Note: the PDK is modified. The flow below ran on ASAP7 with modified .lib files, in which the cells' delays, pin capacitances and power were randomly rescaled. The results are therefore not those of the original ASAP7. The other PDK files (.lef, .gds, wire RC) are unchanged.

--- src/rtl/ram_arbiter_pkg.sv ---
// Shared definitions for the two-port RAM arbiter: one-hot state encoding and port count.
package ram_arbiter_pkg;

  localparam int NUM_PORTS = 2;

  typedef enum logic [2:0] {
    IDLE   = 3'b001,
    GRANT0 = 3'b010,
    GRANT1 = 3'b100
  } arb_state_t;

endpackage

--- src/rtl/ram_arbiter_rr_pick.sv ---
// Round-robin pick between two requesters; on contention the port that was not granted last wins.
module ram_arbiter_rr_pick (
  input  logic req0,
  input  logic req1,
  input  logic last,
  output logic pick,
  output logic valid
);

  always_comb begin
    valid = req0 | req1;
    if (req0 && req1) pick = ~last;
    else              pick = req1;
  end

endmodule

--- src/rtl/ram_arbiter.sv ---
// Shares one RAM port between the instruction cache (port 0) and data cache (port 1),
// holding the grant for the owner's whole request window, write-back plus fill included.
module ram_arbiter
  import ram_arbiter_pkg::*;
#(
  parameter bit STARTPORT = 1'b0
) (
  input  logic                 Clock,
  input  logic                 Reset,
  input  logic                 Schreiben0,
  input  logic                 Schreiben1,
  input  logic                 Lesen0,
  input  logic                 Lesen1,
  input  logic [31:0]          Adresse0,
  input  logic [31:0]          Adresse1,
  input  logic [31:0]          SchreibDaten0,
  input  logic [31:0]          SchreibDaten1,
  output logic [31:0]          LesDaten0,
  output logic [31:0]          LesDaten1,
  output logic                 DatenGeschrieben0,
  output logic                 DatenGeschrieben1,
  output logic                 DatenGelesen0,
  output logic                 DatenGelesen1,
  input  logic [31:0]          RAMLesDaten,
  input  logic                 RAMDatenGeschrieben,
  input  logic                 RAMDatenGelesen,
  output logic                 RAMSchreiben,
  output logic                 RAMLesen,
  output logic [31:0]          RAMAdresse,
  output logic [31:0]          RAMSchreibDaten,
  output logic [NUM_PORTS-1:0] Grant
);

  arb_state_t state, state_next;
  logic       last;
  logic       req0, req1;
  logic       pick, pick_valid;
  logic       own0, own1;

  assign req0 = Schreiben0 | Lesen0;
  assign req1 = Schreiben1 | Lesen1;

  ram_arbiter_rr_pick u_rr_pick (
    .req0  (req0),
    .req1  (req1),
    .last  (last),
    .pick  (pick),
    .valid (pick_valid)
  );

  always_comb begin
    state_next = state;
    unique case (state)
      GRANT0:  if (!req0) state_next = !pick_valid ? IDLE : (pick ? GRANT1 : GRANT0);
      GRANT1:  if (!req1) state_next = !pick_valid ? IDLE : (pick ? GRANT1 : GRANT0);
      IDLE:    if (pick_valid) state_next = pick ? GRANT1 : GRANT0;
      default: state_next = IDLE;
    endcase
  end

  always_ff @(posedge Clock) begin
    if (Reset) begin
      state <= IDLE;
      last  <= ~STARTPORT;
    end else begin
      state <= state_next;
      if (state_next == GRANT0)      last <= 1'b0;
      else if (state_next == GRANT1) last <= 1'b1;
    end
  end

  assign own0  = (state == GRANT0);
  assign own1  = (state == GRANT1);
  assign Grant = {own1, own0};

  assign RAMSchreiben    = (own0 & Schreiben0) | (own1 & Schreiben1);
  assign RAMLesen        = (own0 & Lesen0)     | (own1 & Lesen1);
  assign RAMAdresse      = ({32{own0}} & Adresse0)      | ({32{own1}} & Adresse1);
  assign RAMSchreibDaten = ({32{own0}} & SchreibDaten0) | ({32{own1}} & SchreibDaten1);

  // Acks seen during a reset cycle belong to an aborted transaction and are dropped.
  assign DatenGeschrieben0 = own0 & RAMDatenGeschrieben & ~Reset;
  assign DatenGeschrieben1 = own1 & RAMDatenGeschrieben & ~Reset;
  assign DatenGelesen0     = own0 & RAMDatenGelesen & ~Reset;
  assign DatenGelesen1     = own1 & RAMDatenGelesen & ~Reset;
  assign LesDaten0         = own0 ? RAMLesDaten : 32'd0;
  assign LesDaten1         = own1 ? RAMLesDaten : 32'd0;

endmodule

--- config.mk ---
export PLATFORM = asap7
export DESIGN_NAME = ram_arbiter
export DESIGN_NICKNAME = d
export VERILOG_FILES = /design/src/rtl/ram_arbiter_pkg.sv /design/src/rtl/ram_arbiter_rr_pick.sv /design/src/rtl/ram_arbiter.sv
export SDC_FILE = /design/constraint.sdc
export NUM_CORES = 1
export LEC_CHECK = 0
export ABC_AREA = 1
export BUFFER_PORTS_ARGS = -buffer_cell BUFx2_ASAP7_75t_R
export CORE_MARGIN = 1
export CORE_UTILIZATION = 33
export CORNER = TC
export CTS_CLUSTER_DIAMETER = 8
export DETAILED_ROUTE_END_ITERATION = 12
export HOLD_SLACK_MARGIN = 12.0
export PLACE_DENSITY = 0.83
export SLEW_MARGIN = 20
export SYNTH_ARGS = -nofsm -noshare
export SYNTH_HDL_FRONTEND = slang
export SYNTH_HIERARCHICAL = 1
export SYNTH_MINIMUM_KEEP_SIZE = 0
export SYNTH_SLANG_ARGS = --single-unit
export TC_NLDM_LIB_FILES = /design/modified/asap7sc7p5t_AO_RVT_TT_nldm_211120.lib /design/modified/asap7sc7p5t_INVBUF_RVT_TT_nldm_220122.lib /design/modified/asap7sc7p5t_OA_RVT_TT_nldm_211120.lib /design/modified/asap7sc7p5t_SIMPLE_RVT_TT_nldm_211120.lib /design/modified/asap7sc7p5t_SEQ_RVT_TT_nldm_220123.lib
export TNS_END_PERCENT = 50
--- constraint.sdc ---
# times in ps, capacitances in fF
create_clock -name Clock -period 584 [get_ports Clock]
set_clock_uncertainty 15 [all_clocks]
set_input_delay 116.8 -clock Clock [delete_from_list [all_inputs] [get_ports Clock]]
set_output_delay 116.8 -clock Clock [all_outputs]
set_load 0.5 [all_outputs]
--- asap7_excerpts/config.mk ---
# Some lines of asap7/config.mk
# A value set with ?= is a default, which the design's own settings replace.
export DONT_USE_CELLS          = *x1p*_ASAP7* *xp*_ASAP7*
export DONT_USE_CELLS          += SDF* ICG*
export IO_PLACER_H             ?= M4
export IO_PLACER_V             ?= M5
export PLACE_DENSITY ?= 0.60
export MIN_ROUTING_LAYER       ?= M2
export MIN_CLK_ROUTING_LAYER   ?= M4
export MAX_ROUTING_LAYER       ?= M7
--- asap7_excerpts/tech.lef ---
# Some lines of asap7/lef/asap7_tech_1x_201209.lef
LAYER M2
  TYPE ROUTING ;
  DIRECTION HORIZONTAL ;
  WIDTH 0.018 ;
  PITCH 0.045 0.036 ;
END M2
LAYER M3
  TYPE ROUTING ;
  DIRECTION VERTICAL ;
  PITCH 0.036 ;
  WIDTH 0.018 ;
END M3
LAYER M4
  TYPE ROUTING ;
  DIRECTION HORIZONTAL ;
  PITCH 0.048 ;
  WIDTH 0.024 ;
END M4
LAYER M5
  TYPE ROUTING ;
  DIRECTION VERTICAL ;
  PITCH 0.048 ;
  WIDTH 0.024 ;
END M5
LAYER M6
  TYPE ROUTING ;
  DIRECTION HORIZONTAL ;
  PITCH 0.064 ;
  WIDTH 0.032 ;
END M6
LAYER M7
  TYPE ROUTING ;
  DIRECTION VERTICAL ;
  PITCH 0.064 ;
  WIDTH 0.032 ;
  TYPE ROUTING ;
  DIRECTION VERTICAL ;
END M7
# Some lines of asap7/lef/asap7sc7p5t_28_R_1x_220121a.lef
SITE asap7sc7p5t
  CLASS CORE ;
  SIZE 0.054 BY 0.270 ;
END asap7sc7p5t
--- asap7_excerpts/setRC.tcl ---
# Some lines of asap7/setRC.tcl
# Resistance in kohm and capacitance in fF, per um of wire. Final timing uses extracted values instead.
set_layer_rc -layer M2 -resistance 4.62311E-02 -capacitance 1.84542E-01
set_layer_rc -layer M3 -resistance 3.63251E-02 -capacitance 1.53955E-01
set_layer_rc -layer M4 -resistance 2.03083E-02 -capacitance 1.89434E-01
set_layer_rc -layer M5 -resistance 1.93005E-02 -capacitance 1.71593E-01
set_layer_rc -layer M6 -resistance 1.18619E-02 -capacitance 1.76146E-01
set_layer_rc -layer M7 -resistance 1.25311E-02 -capacitance 1.47030E-01
set_wire_rc -signal -resistance 3.23151E-02 -capacitance 1.73323E-01
set_wire_rc -clock -resistance 5.13971E-02 -capacitance 1.44549E-01
--- asap7_excerpts/modified/cells.lib ---
/* modified .lib (not the original values) */
/* An excerpt, not the whole library; the values are the modified ones that the flow read. It holds,
   for a selection of cell families, the type with the most instances after synthesis of the first
   run. It also covers part of the worst setup path after synthesis of the first run. Delay tables
   are given for some arcs of that path, cut to the rows and columns near its slews and loads. Of an
   arc's conditions, only those that set its delay on the path are kept. The other tables are
   samples, cut to their first index points. All files have the units and conditions of the first.
   Other cells, attributes and tables are omitted. */
/* /design/modified/asap7sc7p5t_AO_RVT_TT_nldm_211120.lib (modified) */
library (asap7sc7p5t_AO_RVT_TT_nldm_211120) {
  delay_model : table_lookup;
  capacitive_load_unit (1,ff);
  leakage_power_unit : "1pW";
  time_unit : "1ps";
  voltage_unit : "1V";
  nom_voltage : 0.7;
  lu_table_template (delay_template_7x7_x1) {
    variable_1 : input_net_transition;
    variable_2 : total_output_net_capacitance;
  }
  power_lut_template (power_template_7x7_x1) {
    variable_1 : input_transition_time;
    variable_2 : total_output_net_capacitance;
  }
  cell (AO32x1_ASAP7_75t_R) {
    area : 0.11664;
    leakage_power () {
      value : 76.1267;
    }
    pin (Y) {
      direction : output;
      function : "(A1 * A2 * A3) + (B1 * B2)";
      max_capacitance : 46.08;
      timing () {
        related_pin : "B2";
        timing_sense : positive_unate;
        timing_type : combinational;
        when : "(A1 * A2 * !A3 * B1)";
        cell_fall (delay_template_7x7_x1) {
          index_1 ("20, 40");
          index_2 ("0.72, 1.44");
          values ( \
            "49.1699, 54.2775", \
            "59.1202, 64.1914" \
          );
        }
      }
      internal_power () {
        related_pin : "B2";
        when : "(!A1 * !A2 * !A3 * B1)";
        rise_power (power_template_7x7_x1) {
          index_1 ("5, 10, 20");
          index_2 ("0.72, 1.44");
          values ( \
            "0.099651, 0.103265", \
            "0.0972027, 0.100775", \
            "0.0934458, 0.0961143" \
          );
        }
      }
    }
    pin (A1) {
      direction : input;
      capacitance : 0.437087;
      rise_capacitance : 0.433705;
      fall_capacitance : 0.437087;
    }
    pin (A2) {
      direction : input;
      capacitance : 0.362679;
      rise_capacitance : 0.362679;
      fall_capacitance : 0.359468;
    }
    pin (A3) {
      direction : input;
      capacitance : 0.404834;
      rise_capacitance : 0.404834;
      fall_capacitance : 0.401114;
    }
    pin (B1) {
      direction : input;
      capacitance : 0.385454;
      rise_capacitance : 0.385454;
      fall_capacitance : 0.385442;
    }
    pin (B2) {
      direction : input;
      capacitance : 0.348986;
      rise_capacitance : 0.348986;
      fall_capacitance : 0.344062;
    }
  }
}
/* /design/modified/asap7sc7p5t_INVBUF_RVT_TT_nldm_220122.lib (modified) */
library (asap7sc7p5t_INVBUF_RVT_TT_nldm_211120) {
  lu_table_template (delay_template_7x7_x1) {
    variable_1 : input_net_transition;
    variable_2 : total_output_net_capacitance;
  }
  power_lut_template (power_template_7x7_x1) {
    variable_1 : input_transition_time;
    variable_2 : total_output_net_capacitance;
  }
  cell (BUFx2_ASAP7_75t_R) {
    area : 0.0729;
    leakage_power () {
      value : 137.79;
    }
    pin (Y) {
      direction : output;
      function : "A";
      max_capacitance : 92.16;
      timing () {
        related_pin : "A";
        timing_sense : positive_unate;
        timing_type : combinational;
        cell_fall (delay_template_7x7_x1) {
          index_1 ("10, 20, 40, 80");
          index_2 ("1.44, 2.88, 5.76");
          values ( \
            "24.9913, 28.7986, 35.3252", \
            "29.5545, 33.2557, 39.6992", \
            "37.5364, 41.4428, 47.9951", \
            "48.5467, 52.7554, 59.645" \
          );
        }
      }
      internal_power () {
        related_pin : "A";
        rise_power (power_template_7x7_x1) {
          index_1 ("5, 10");
          index_2 ("1.44, 2.88, 5.76");
          values ( \
            "0.163365, 0.171178, 0.178232", \
            "0.159939, 0.167103, 0.175092" \
          );
        }
      }
    }
    pin (A) {
      direction : input;
      capacitance : 0.582364;
      rise_capacitance : 0.582364;
      fall_capacitance : 0.582311;
    }
  }
  cell (INVx1_ASAP7_75t_R) {
    area : 0.04374;
    leakage_power () {
      value : 35.8112;
    }
    pin (Y) {
      direction : output;
      function : "!A";
      max_capacitance : 46.08;
      timing () {
        related_pin : "A";
        timing_sense : negative_unate;
        timing_type : combinational;
        cell_rise (delay_template_7x7_x1) {
          index_1 ("5, 10");
          index_2 ("0.72, 1.44");
          values ( \
            "9.4628, 13.4825", \
            "11.9181, 15.9138" \
          );
        }
      }
    }
    pin (A) {
      direction : input;
      capacitance : 0.619928;
      rise_capacitance : 0.619928;
      fall_capacitance : 0.619647;
    }
  }
}
/* /design/modified/asap7sc7p5t_OA_RVT_TT_nldm_211120.lib (modified) */
library (asap7sc7p5t_OA_RVT_TT_nldm_211120) {
  lu_table_template (delay_template_7x7_x1) {
    variable_1 : input_net_transition;
    variable_2 : total_output_net_capacitance;
  }
  cell (OA22x2_ASAP7_75t_R) {
    area : 0.1458;
    leakage_power () {
      value : 164.116;
    }
    pin (Y) {
      direction : output;
      function : "(A1 * B1) + (A1 * B2) + (A2 * B1) + (A2 * B2)";
      max_capacitance : 92.16;
      timing () {
        related_pin : "A1";
        timing_sense : positive_unate;
        timing_type : combinational;
        cell_rise (delay_template_7x7_x1) {
          index_1 ("5, 10, 20");
          index_2 ("1.44, 2.88");
          values ( \
            "44.3714, 51.8242", \
            "47.3845, 54.8133", \
            "54.1814, 61.591" \
          );
        }
      }
    }
    pin (A1) {
      direction : input;
      capacitance : 0.547235;
      rise_capacitance : 0.540577;
      fall_capacitance : 0.547235;
    }
    pin (A2) {
      direction : input;
      capacitance : 0.585863;
      rise_capacitance : 0.585863;
      fall_capacitance : 0.585277;
    }
    pin (B1) {
      direction : input;
      capacitance : 0.500152;
      rise_capacitance : 0.500072;
      fall_capacitance : 0.500152;
    }
    pin (B2) {
      direction : input;
      capacitance : 0.554659;
      rise_capacitance : 0.554659;
      fall_capacitance : 0.547861;
    }
  }
}
/* /design/modified/asap7sc7p5t_SIMPLE_RVT_TT_nldm_211120.lib (modified) */
library (asap7sc7p5t_SIMPLE_RVT_TT_nldm_211120) {
  lu_table_template (delay_template_7x7_x1) {
    variable_1 : input_net_transition;
    variable_2 : total_output_net_capacitance;
  }
  power_lut_template (power_template_7x7_x1) {
    variable_1 : input_transition_time;
    variable_2 : total_output_net_capacitance;
  }
  cell (AND3x1_ASAP7_75t_R) {
    area : 0.08748;
    leakage_power () {
      value : 100.76;
    }
    pin (Y) {
      direction : output;
      function : "(A * B * C)";
      max_capacitance : 46.08;
      timing () {
        related_pin : "A";
        timing_sense : positive_unate;
        timing_type : combinational;
        cell_rise (delay_template_7x7_x1) {
          index_1 ("5, 10");
          index_2 ("0.72, 1.44");
          values ( \
            "42.0541, 49.3164", \
            "44.5421, 51.8951" \
          );
        }
      }
    }
    pin (A) {
      direction : input;
      capacitance : 0.707706;
      rise_capacitance : 0.706922;
      fall_capacitance : 0.707706;
    }
    pin (B) {
      direction : input;
      capacitance : 0.663618;
      rise_capacitance : 0.663618;
      fall_capacitance : 0.649321;
    }
    pin (C) {
      direction : input;
      capacitance : 0.662748;
      rise_capacitance : 0.662748;
      fall_capacitance : 0.647132;
    }
  }
  cell (NAND2x1_ASAP7_75t_R) {
    area : 0.08748;
    leakage_power () {
      value : 118.606;
    }
    pin (Y) {
      direction : output;
      function : "(!A) + (!B)";
      max_capacitance : 46.08;
    }
    pin (A) {
      direction : input;
      capacitance : 0.851557;
      rise_capacitance : 0.851557;
      fall_capacitance : 0.820415;
    }
    pin (B) {
      direction : input;
      capacitance : 0.851685;
      rise_capacitance : 0.850405;
      fall_capacitance : 0.851685;
    }
  }
  cell (NAND2x2_ASAP7_75t_R) {
    area : 0.1458;
    pin (Y) {
      direction : output;
      function : "(!A) + (!B)";
      max_capacitance : 92.16;
      timing () {
        related_pin : "A";
        timing_sense : negative_unate;
        timing_type : combinational;
        cell_rise (delay_template_7x7_x1) {
          index_1 ("40, 80");
          index_2 ("1.44, 2.88");
          values ( \
            "31.9975, 38.1779", \
            "43.6435, 52.3688" \
          );
        }
      }
    }
    pin (A) {
      direction : input;
      capacitance : 1.65296;
      rise_capacitance : 1.65296;
      fall_capacitance : 1.58888;
    }
    pin (B) {
      direction : input;
      capacitance : 1.75399;
      rise_capacitance : 1.7528;
      fall_capacitance : 1.75399;
    }
  }
  cell (NOR2x1_ASAP7_75t_R) {
    area : 0.08748;
    leakage_power () {
      value : 52.5202;
    }
    pin (Y) {
      direction : output;
      function : "(!A * !B)";
      max_capacitance : 46.08;
      internal_power () {
        related_pin : "B";
        rise_power (power_template_7x7_x1) {
          index_1 ("5, 10");
          index_2 ("0.72, 1.44, 2.88");
          values ( \
            "0.273697, 0.279061, 0.282916", \
            "0.26502, 0.273274, 0.275563" \
          );
        }
      }
    }
    pin (A) {
      direction : input;
      capacitance : 0.821115;
      rise_capacitance : 0.790269;
      fall_capacitance : 0.821115;
    }
    pin (B) {
      direction : input;
      capacitance : 0.834088;
      rise_capacitance : 0.834088;
      fall_capacitance : 0.832062;
    }
  }
  cell (NOR2x2_ASAP7_75t_R) {
    area : 0.1458;
    pin (Y) {
      direction : output;
      function : "(!A * !B)";
      max_capacitance : 92.16;
      timing () {
        related_pin : "B";
        timing_sense : negative_unate;
        timing_type : combinational;
        cell_fall (delay_template_7x7_x1) {
          index_1 ("40, 80");
          index_2 ("1.44, 2.88, 5.76");
          values ( \
            "31.6071, 40.4701, 54.0027", \
            "41.7302, 53.5958, 72.3318" \
          );
        }
      }
    }
    pin (A) {
      direction : input;
      capacitance : 1.58325;
      rise_capacitance : 1.52736;
      fall_capacitance : 1.58325;
    }
    pin (B) {
      direction : input;
      capacitance : 1.68168;
      rise_capacitance : 1.68168;
      fall_capacitance : 1.67569;
    }
  }
  cell (OR2x2_ASAP7_75t_R) {
    area : 0.08748;
    leakage_power () {
      value : 211.762;
    }
    pin (Y) {
      direction : output;
      function : "(A) + (B)";
      max_capacitance : 92.16;
      timing () {
        related_pin : "A";
        timing_sense : positive_unate;
        timing_type : combinational;
        cell_rise (delay_template_7x7_x1) {
          index_1 ("5, 10, 20");
          index_2 ("1.44, 2.88, 5.76");
          values ( \
            "33.4553, 39.5556, 50.4683", \
            "36.6452, 42.7744, 53.6921", \
            "42.7341, 48.7841, 59.6974" \
          );
        }
      }
    }
    pin (A) {
      direction : input;
      capacitance : 0.547254;
      rise_capacitance : 0.535095;
      fall_capacitance : 0.547254;
    }
    pin (B) {
      direction : input;
      capacitance : 0.562425;
      rise_capacitance : 0.562425;
      fall_capacitance : 0.561124;
    }
  }
}
/* /design/modified/asap7sc7p5t_SEQ_RVT_TT_nldm_220123.lib (modified) */
library (asap7sc7p5t_SEQ_RVT_TT_nldm_220123) {
  lu_table_template (delay_template_7x7) {
    variable_1 : input_net_transition;
    variable_2 : total_output_net_capacitance;
  }
  cell (DFFHQNx1_ASAP7_75t_R) {
    area : 0.2916;
    leakage_power () {
      value : 305.55;
    }
    pin (QN) {
      direction : output;
      function : "IQN";
      max_capacitance : 46.08;
      timing () {
        related_pin : "CLK";
        timing_sense : non_unate;
        timing_type : rising_edge;
        cell_fall (delay_template_7x7) {
          index_1 ("5, 10");
          index_2 ("1.44, 2.88, 5.76");
          values ( \
            "87.5883, 101.975, 123.472", \
            "90.594, 104.982, 126.48" \
          );
        }
      }
    }
    pin (CLK) {
      direction : input;
      capacitance : 0.384536;
      rise_capacitance : 0.384318;
      fall_capacitance : 0.384536;
    }
    pin (D) {
      direction : input;
      capacitance : 0.452646;
      rise_capacitance : 0.452646;
      fall_capacitance : 0.450122;
    }
    ff (IQN,IQNN) {
      clocked_on : "CLK";
      next_state : "!D";
    }
  }
}
The following results are with the modified .lib, not the original.
* Cells and area after synthesis of the first run, for the excerpt's cell types
** Cells by type
- BUFx2 :: number 95, area of all instances 6.926 um^2
- NOR2x1 :: number 67, area of all instances 5.861 um^2
- AO32x1 :: number 66, area of all instances 7.698 um^2
- INVx1 :: number 43, area of all instances 1.881 um^2
- NAND2x1 :: number 6, area of all instances 0.525 um^2
- DFFHQNx1 :: number 4, area of all instances 1.166 um^2
- AND3x1 :: number 4, area of all instances 0.350 um^2
- NAND2x2 :: number 3, area of all instances 0.437 um^2
- NOR2x2 :: number 1, area of all instances 0.146 um^2
- OA22x2 :: number 1, area of all instances 0.146 um^2
- OR2x2 :: number 1, area of all instances 0.087 um^2
- types not in the excerpt (12) :: number 16, area of all instances 1.925 um^2
- total :: number 307, area of all instances 27.148 um^2

* Worst setup path after synthesis of the first run, arc by arc
Ideal clock, no wire load.
** Start of the path
- Path type :: register to output
- Clock arrival at the launching flip-flop :: 0.0 ps
** Arcs
- DFFHQNx1 :: timing arc CLK->QN, edge in and out rise->fall, input transition 0.0 ps, load 4.62 fF, cell delay 111.9 ps
- NAND2x2 :: timing arc A->Y, edge in and out fall->rise, input transition 79.5 ps, load 2.30 fF, cell delay 48.7 ps
- NOR2x2 :: timing arc B->Y, edge in and out rise->fall, input transition 50.2 ps, load 4.08 fF, cell delay 50.0 ps
- BUFx2 :: timing arc A->Y, edge in and out fall->fall, input transition 74.4 ps, load 4.41 fF, cell delay 54.8 ps
- AO32x1 :: timing arc B2->Y, edge in and out fall->fall, input transition 26.6 ps, load 0.58 fF, cell delay 51.5 ps
- BUFx2 :: timing arc A->Y, edge in and out fall->fall, input transition 16.5 ps, load 0.50 fF, cell delay 25.5 ps
** At the end point
- Data arrival time :: 342.4 ps
- Data required time :: 452.2 ps
- Path slack :: 109.8 ps

The following results are with the modified .lib, not the original.
==> results_dict.tcl, run 1 <==
set metrics [dict create \
    status "complete, no violations" \
    final_common_cell "BUFx2" \
    required_ps 452 \
    layout-drive-gt1-share 0.618 \
    finalWorstSetupSlack_ps 16.5 \
    syn_area_um2 27.1 \
    start_util 0.338 \
    route.detailed.drc 0 \
    gr-total-overflow 0 \
    path_class "reg -> out" \
    ys_seq_elements 4 \
    ant_nets 0 \
    leakage_nw 42.5 \
    worstPathArrival_ps 436 \
    hp-start "Reset" \
    die_area_um2 123 \
    hold_ws_ps 71.4 \
    postCtsSetupBuffers 0 \
    dp_cells 587 \
    clk_latency_ps 44 \
    holdPathEnd "state[1]" \
    vias 3801 \
    max_freq_mhz 1760 \
    grt.total_usage 0.109 \
    syn-num-nets 475 \
    grt_pass1_vias 3760 \
    port_buffers 303 \
    endpoint_kind "primary output" \
    cts_resized 0 \
    ir_drop_v 0.00139 \
    layout_worst_path_cycle_share 0.972 \
    design.core.area_um2 80.4 \
    worstMarginPinSlew_ps 159 \
    min_path_type "in -> reg" \
    yosys_warnings 33 \
    diodes 0 \
    drt-vias-per-instance 6.44 \
    final_cell_mix "306 x BUFx2, 67 x NOR2x1, 66 x AO32x1, 42 x INVx1, 6 x NAND2x1" \
    regToRegStartpoint "state[0]" \
    first_iter_violations 106 \
    syn_to_final_growth_pct 66.4 \
    wl_mm 1.18 \
    syn_inst 307 \
    synth_flop_cell "DFFHQNx1" \
    die_h_um 11.1 \
    period_needed_ps 567 \
    tns_ps 0 \
    finalNetCount 694 \
    finalHoldViolations 0 \
    wire_per_inst_um 2.00 \
    r2r_end "state[2]" \
    drtPass1Iterations 5 \
    globalplace.congestion 0.623 \
    cts_sinks 4 \
    grt_pass1_wl_mm 1.76 \
    yosysUniqueCellTypes 23 \
    ys_seq_area_frac 0.0430 \
    hold_depth 2 \
    fin_cells 590 \
    drv_cap 0 \
    place_ws_ps 78.0 \
    final_util 0.562 \
    clock_path_buffers 2 \
    cts_root_buf "BUFx2" \
    fp-row-count 33 \
    cp_max_fo 70 \
    rsz0062_at_grt "false" \
    syn_area_per_cell_um2 0.0884 \
    setup_viol 0 \
    htreeDepth 1 \
    drv_slew 0 \
    timing.reg2reg.setup_slack_ps 124 \
    p_per_area_nw_per_um2 3370 \
    hold_buffers 0 \
    ios 304 \
    grt_start_max_net_pins 71 \
    clkTransAtPathRegs_ps 12 \
    cts_made_buffers 3 \
    critPathLaunchType "flop" \
    async_flop_share 0 \
    post-dp-hpwl_mm 1.00 \
    slew_headroom 0.503 \
    cts_tree "built" \
    die_w_um 11.1 \
    reg2reg_depth 7 \
]
state kept, by name, summed over array words and instances, names as in the netlist:
signal and count:
state 3, last 1
worst max-delay path, cell delays in order, from the launching register on:
cell      delay, ps
DFFHQNx1        121
NAND2x2          51
NOR2x2           34
BUFx6f           52
AO32x1           81
BUFx2            29
power by group:
| group | leakage (nW) | switching, mW | internal [mW] |
|---|---|---|---|
| Clock | 0.207 | 0.00312 | 0.00482 |
| Combinational | 41.1 | 0.0647 | 0.0611 |
| Sequential | 1.20 | 0.00357 | 0.0150 |
| Total | 42.5 | 0.0714 | 0.0809 |
worst max-delay path by stage:
stage          slack [ps]                  end  cells after the start      from
3_5_place_dp           78       RAMAdresse[30]                      5  state[0]
4_1_cts                27       RAMAdresse[30]                      5  state[0]
2_1_floorplan         110  RAMSchreibDaten[24]                      5  state[0]
3_3_place_gp           84       RAMAdresse[30]                      5  state[0]
6_report               17        RAMAdresse[6]                      5  state[0]
5_1_grt                12        RAMAdresse[6]                      5  state[0]
cell type report:
class,count,area (µm²)
fillers,426,35.2
clock buffers,3,0.219
inverters,46,2.11
flip-flops and latches,4,1.17
well taps,66,1.92
repair buffers,309,22.8
multi-input cells,162,17.0
Yosys cell counts (all sizes together) (3+ instances only):
library cell / count / share of area
BUF: 95 / 0.26
NAND3: 3 / 0.018
AND3: 4 / 0.013
INV: 46 / 0.077
NAND2: 9 / 0.035
AOI21: 3 / 0.013
DFFHQN: 4 / 0.043
NOR2: 68 / 0.22
AO32: 66 / 0.28
through the flow:
| step | total power, mW | instance area [µm²] |
|---|---|---|
| floorplan | 0.114 | 27.1 |
| finish | 0.152 | 45.2 |
| global route | 0.159 | 45.2 |
| CTS | 0.153 | 45.2 |
| detailed placement | 0.145 | 45.0 |
| global placement | 0.143 | 45.0 |
cell families after synthesis:
group,Yosys count,share of synthesized area
DFF,4,0.0430
AOI/OAI and AO/OA,75,0.325
and+or+nand+nor,87,0.300
buffers and inverters,141,0.332
routing by layer:
metal	up-vias	wire length (µm)	GRT usage
M3	437	465	0.186
M5	2	111	0.0577
M2	1800	345	0.205
M1	1432	-	-
M4	130	258	0.0946
M7	-	0	0
M6	0	0	0
No activity file was read; power rests on OpenSTA's default activity.
==> run 2: changes to the inputs <==
CORE_UTILIZATION = 36   (was 33)
PLACE_DENSITY = 0.89   (was 0.83)
clock period = 698 ps   (was 584 ps; I/O delays follow)
The following results are with the modified .lib, not the original.
==> run 2 against run 1 <==
Against the previous run:
- die area decreased by 6.9%
- total power decreased by 17%
- clock power fell by 20%
- sequential cell count stayed put
- sequential share of layout area about the same
- utilization increased by 5.8 points
- non-clock buffer count fell by 1
- combinational power fell by 17%
- sequential power decreased by 16%
- clock-buffer cell count is the same
- first-iteration DRC count fell by 0.94%
- worst hold slack better by 24 ps
- largest cell class unchanged
==> results_dict.tcl, run 2 (synthesis gave the netlist of run 1 again) <==
set metrics [dict create \
    clock_path_buffers 2 \
    finalHoldViolations 0 \
    ant_nets 0 \
    tns_ps 0 \
    postCtsSetupBuffers 0 \
    globalplace.congestion 0.663 \
    finalWorstSetupSlack_ps 76.4 \
    top_register "state" \
    clk_latency_ps 43 \
    ios 304 \
    die_w_um 10.7 \
    pwr-share-clk 0.050 \
    start_util 0.375 \
    place_ws_ps 129 \
    die_h_um 10.7 \
    grtUsagem2 0.209 \
    sw_frac_of_total 0.467 \
    syn_to_final_growth_pct 65.2 \
    die_area_um2 114 \
    top_usage_layer "M3" \
    grt_pass1_wl_mm 1.77 \
    gr-total-overflow 0 \
    post-dp-hpwl_mm 1.04 \
    reg_top3 "state (3), last (1)" \
    critPathLaunchType "flop" \
    grt.total_usage 0.119 \
    htreeDepth 1 \
    fin_cells 585 \
    layout_worst_path_cycle_share 0.891 \
    p_int_mw 0.0675 \
    first_iter_violations 105 \
    grt_pass1_vias 3744 \
    path_class "reg -> out" \
    regArea_um2 1.17 \
    route.detailed.drc 0 \
    layout-drive-gt1-share 0.618 \
    port_buffers 303 \
    required_ps 543 \
    p_sw_mw 0.0593 \
    wire_per_inst_um 2.05 \
    rsz0062_at_grt "false" \
    cts_resized 0 \
    setup_viol 0 \
    final_util 0.620 \
    power.share.sequential 0.123 \
    vias 3754 \
    status "complete, no violations" \
    fp-row-count 31 \
    slew_headroom 0.497 \
    hold_buffers 0 \
    leakage_nw 41.9 \
    cp_max_fo 51 \
    multi_input_area_um2 17.0 \
    fill_cells 375 \
    cts_sinks 4 \
    largest_reg_flops 3 \
    min_path_type "in -> reg" \
    worstMarginPinSlew_ps 161 \
    final_common_cell "BUFx2" \
    drt-vias-per-instance 6.42 \
    max_freq_mhz 1610 \
    finalNetCount 693 \
    p_per_area_nw_per_um2 2830 \
    ir_drop_v 0.00136 \
    dp_cells 582 \
    diodes 0 \
    clkTransAtPathRegs_ps 11 \
    period_needed_ps 622 \
    cts_made_buffers 3 \
    design.core.area_um2 72.3 \
    drv_cap 0 \
    cts_root_buf "BUFx2" \
    worstPathArrival_ps 467 \
    drv_slew 0 \
    final_cell_mix "306 x BUFx2, 67 x NOR2x1, 66 x AO32x1, 42 x INVx1, 6 x NAND2x1" \
    endpoint_kind "primary output" \
    combinationalPowerShare 0.827 \
    wl_mm 1.20 \
    drtPass1Iterations 4 \
    grt_start_max_net_pins 67 \
    grt_util_m4 0.0966 \
    m3_usage 0.218 \
    cts_tree "built" \
]
## run 2: changes by cell type in the layout (fill, tap and decap cells not counted), sizes merged
cell  change
BUF       -1
## run 2: through the flow
step	hold WS [ps]	power, mW	cell area, µm²
global route	96.5	0.133	44.8
detailed placement	103	0.120	44.6
floorplan	97.9	0.0955	27.1
CTS	94.3	0.127	44.8
global placement	100	0.119	44.6
finish	94.9	0.127	44.8
## run 2: layer usage
metal | vias up | wire, µm
M6 | 0 | 0
M5 | 0 | 135
M2 | 1741 | 320
M7 | - | 0
M3 | 453 | 482
M4 | 130 | 262
M1 | 1430 | -
## run 2: path summary, 6_finish.rpt
kind	startpoint	to	slack, ps	depth (start not counted)
worst max-delay path	state[0]	RAMSchreibDaten[23]	76	5
worst min-delay path	Reset	state[1]	95	2
worst max register to register	state[0]	state[0]	224	6
worst min register to register	last	last	103	3
## run 2: area by class of cell
class,instances,area share
Multi-Input combinational cell,162,0.378
Timing Repair Buffer,308,0.504
Sequential cell,4,0.0260
Inverter,46,0.0471
Tap cell,62,0.0403
Clock buffer,3,0.00488
## run 2: worst max-delay path, stage by stage, from the launching register on
cell	delay [ps]
DFFHQNx1	120
NAND2x2	51
NOR2x2	80
BUFx6f	69
AO32x1	65
BUFx2	28
## run 2: power by group through the flow
| stage | clock (mW) | sequential [mW] | combinational, mW |
|---|---|---|---|
| after CTS | 0.00649 | 0.0156 | 0.105 |
| after detailed placement | 0 | 0.0158 | 0.105 |
| final | 0.00638 | 0.0155 | 0.105 |
| after floorplan | 0 | 0.0154 | 0.0801 |
| after global placement | 0 | 0.0156 | 0.103 |
| after global routing | 0.00677 | 0.0157 | 0.111 |
==> run 3: changes to the inputs <==
HOLD_SLACK_MARGIN = unset   (was 12.0)
RECOVER_POWER = 50   (was unset)
The following results are with the modified .lib, not the original.
==> run 3 against run 2 <==
Against the previous run:
- utilization shrank 0.16 points
- register-to-register slack got worse by 33 ps
- clock power is essentially flat
- non-clock buffer count unchanged
- highest routed layer unchanged
==> results_dict.tcl, run 3 (synthesis gave the netlist of run 1 again) <==
set metrics [dict create \
    status "complete, no violations" \
    period_needed_ps 643 \
    post-dp-hpwl_mm 1.04 \
    pwr-share-clk 0.051 \
    leakage_nw 41.6 \
    cp_num_cells 6 \
    die_w_um 10.7 \
    die_area_um2 114 \
    htreeDepth 1 \
    max_freq_mhz 1560 \
    cts_root_buf "BUFx2" \
    top_register "state" \
    globalplace.congestion 0.663 \
    fill_cells 374 \
    worstPathArrival_ps 488 \
    timing.reg2reg.setup_slack_ps 191 \
    final_cell_mix "308 x BUFx2, 67 x NOR2x1, 66 x AO32x1, 43 x INVx1, 7 x NAND2x1" \
    finalHoldViolations 0 \
    grt.total_usage 0.119 \
    critPathSlowestCell "DFFHQNx1" \
    critPathLaunchType "flop" \
    postCtsSetupBuffers 0 \
    reg2reg_depth 7 \
    path_class "reg -> out" \
    sw_frac_of_total 0.466 \
    cp_max_fo 30 \
    combinationalPowerShare 0.826 \
    ios 304 \
    cp_num_buf_inv 3 \
    rsz0062_at_grt "false" \
    cts_made_buffers 3 \
    cts_resized 0 \
    required_ps 543 \
    die_h_um 10.7 \
    start_util 0.375 \
    grt_start_max_net_pins 67 \
    clk_latency_ps 43 \
    design.core.area_um2 72.3 \
    layout-drive-gt1-share 0.614 \
    hold_depth 2 \
    ant_nets 0 \
    slew_headroom 0.332 \
    clock_path_buffers 2 \
    grt_pass1_wl_mm 1.77 \
    placed_area_um2 44.6 \
    clkTransAtPathRegs_ps 11 \
    cts_sinks 4 \
    drtPass1Iterations 4 \
    min_path_type "in -> reg" \
    p_total_mw 0.126 \
    fp-row-count 31 \
    tns_ps 0 \
    p_per_area_nw_per_um2 2820 \
    p_int_mw 0.0673 \
    wire_per_inst_um 2.06 \
    syn_to_final_growth_pct 64.8 \
    diodes 0 \
    worstMarginPinSlew_ps 214 \
    drv_slew 0 \
    ir_drop_v 0.00121 \
    final_common_cell "BUFx2" \
    path_delay_family "simple AND/OR/NAND/NOR gates" \
    p_sw_mw 0.0587 \
    reg_top3 "state (3), last (1)" \
    power.share.sequential 0.123 \
    postLayoutCellArea_um2 44.7 \
    endpoint_kind "primary output" \
    route.detailed.drc 0 \
    drt-vias-per-instance 6.43 \
    hold_buffers 0 \
    setup_viol 0 \
    drv_cap 0 \
    vias 3763 \
    largest_reg_flops 3 \
    gr-total-overflow 0 \
    cts_tree "built" \
    path_cells "NAND2x2, INVx1, NAND2x1, BUFx3, NOR2x1, BUFx2" \
    port_buffers 303 \
    crit_path_max_incr_delay_ps 120 \
    layout_worst_path_cycle_share 0.921 \
    grt_pass1_vias 3744 \
    first_iter_violations 140 \
    wl_mm 1.20 \
    finalNetCount 693 \
]
-- run 3: power by group through the flow --
stage	sequential [mW]	clock [mW]	combinational [mW]
global route	0.0157	0.00677	0.110
detailed placement	0.0158	0	0.105
global placement	0.0156	0	0.103
CTS	0.0156	0.00649	0.105
floorplan	0.0154	0	0.0801
finish	0.0155	0.00638	0.104
-- run 3: through the flow --
stage / hold slack, ps / worst slack, ps / util / instances
after global placement: 100 / 134 / 0.617 / 582
after floorplan: 97.9 / 201 / - / 307
after global routing: 96.5 / 31.1 / 0.619 / 585
after detailed placement: 103 / 129 / 0.617 / 582
final: 94.9 / 55.2 / 0.619 / 585
after CTS: 94.3 / 78.3 / 0.620 / 585
-- run 3: final cells by class --
type,instances,area (µm²),share of cell area
Multi-Input combinational cell,162,16.9,0.378
Tap cell,62,1.81,0.0404
Clock buffer,3,0.219,0.00489
Sequential cell,4,1.17,0.0261
Inverter,46,2.08,0.0466
Timing Repair Buffer,308,22.6,0.504
-- run 3: final timing paths --
path            start           end
max          state[0]  LesDaten0[0]
min             Reset      state[1]
max reg2reg  state[0]      state[0]
min reg2reg      last          last
-- run 3: per-layer routing --
metal | share of wire | global-route usage | wire length, µm | up-vias
M1 | - | - | - | 1430
M2 | 0.27 | 0.209 | 320 | 1751
M3 | 0.40 | 0.218 | 486 | 452
M4 | 0.22 | 0.0966 | 262 | 130
M5 | 0.11 | 0.0690 | 134 | 0
M6 | 0 | 0 | 0 | 0
M7 | 0 | 0 | 0 | -
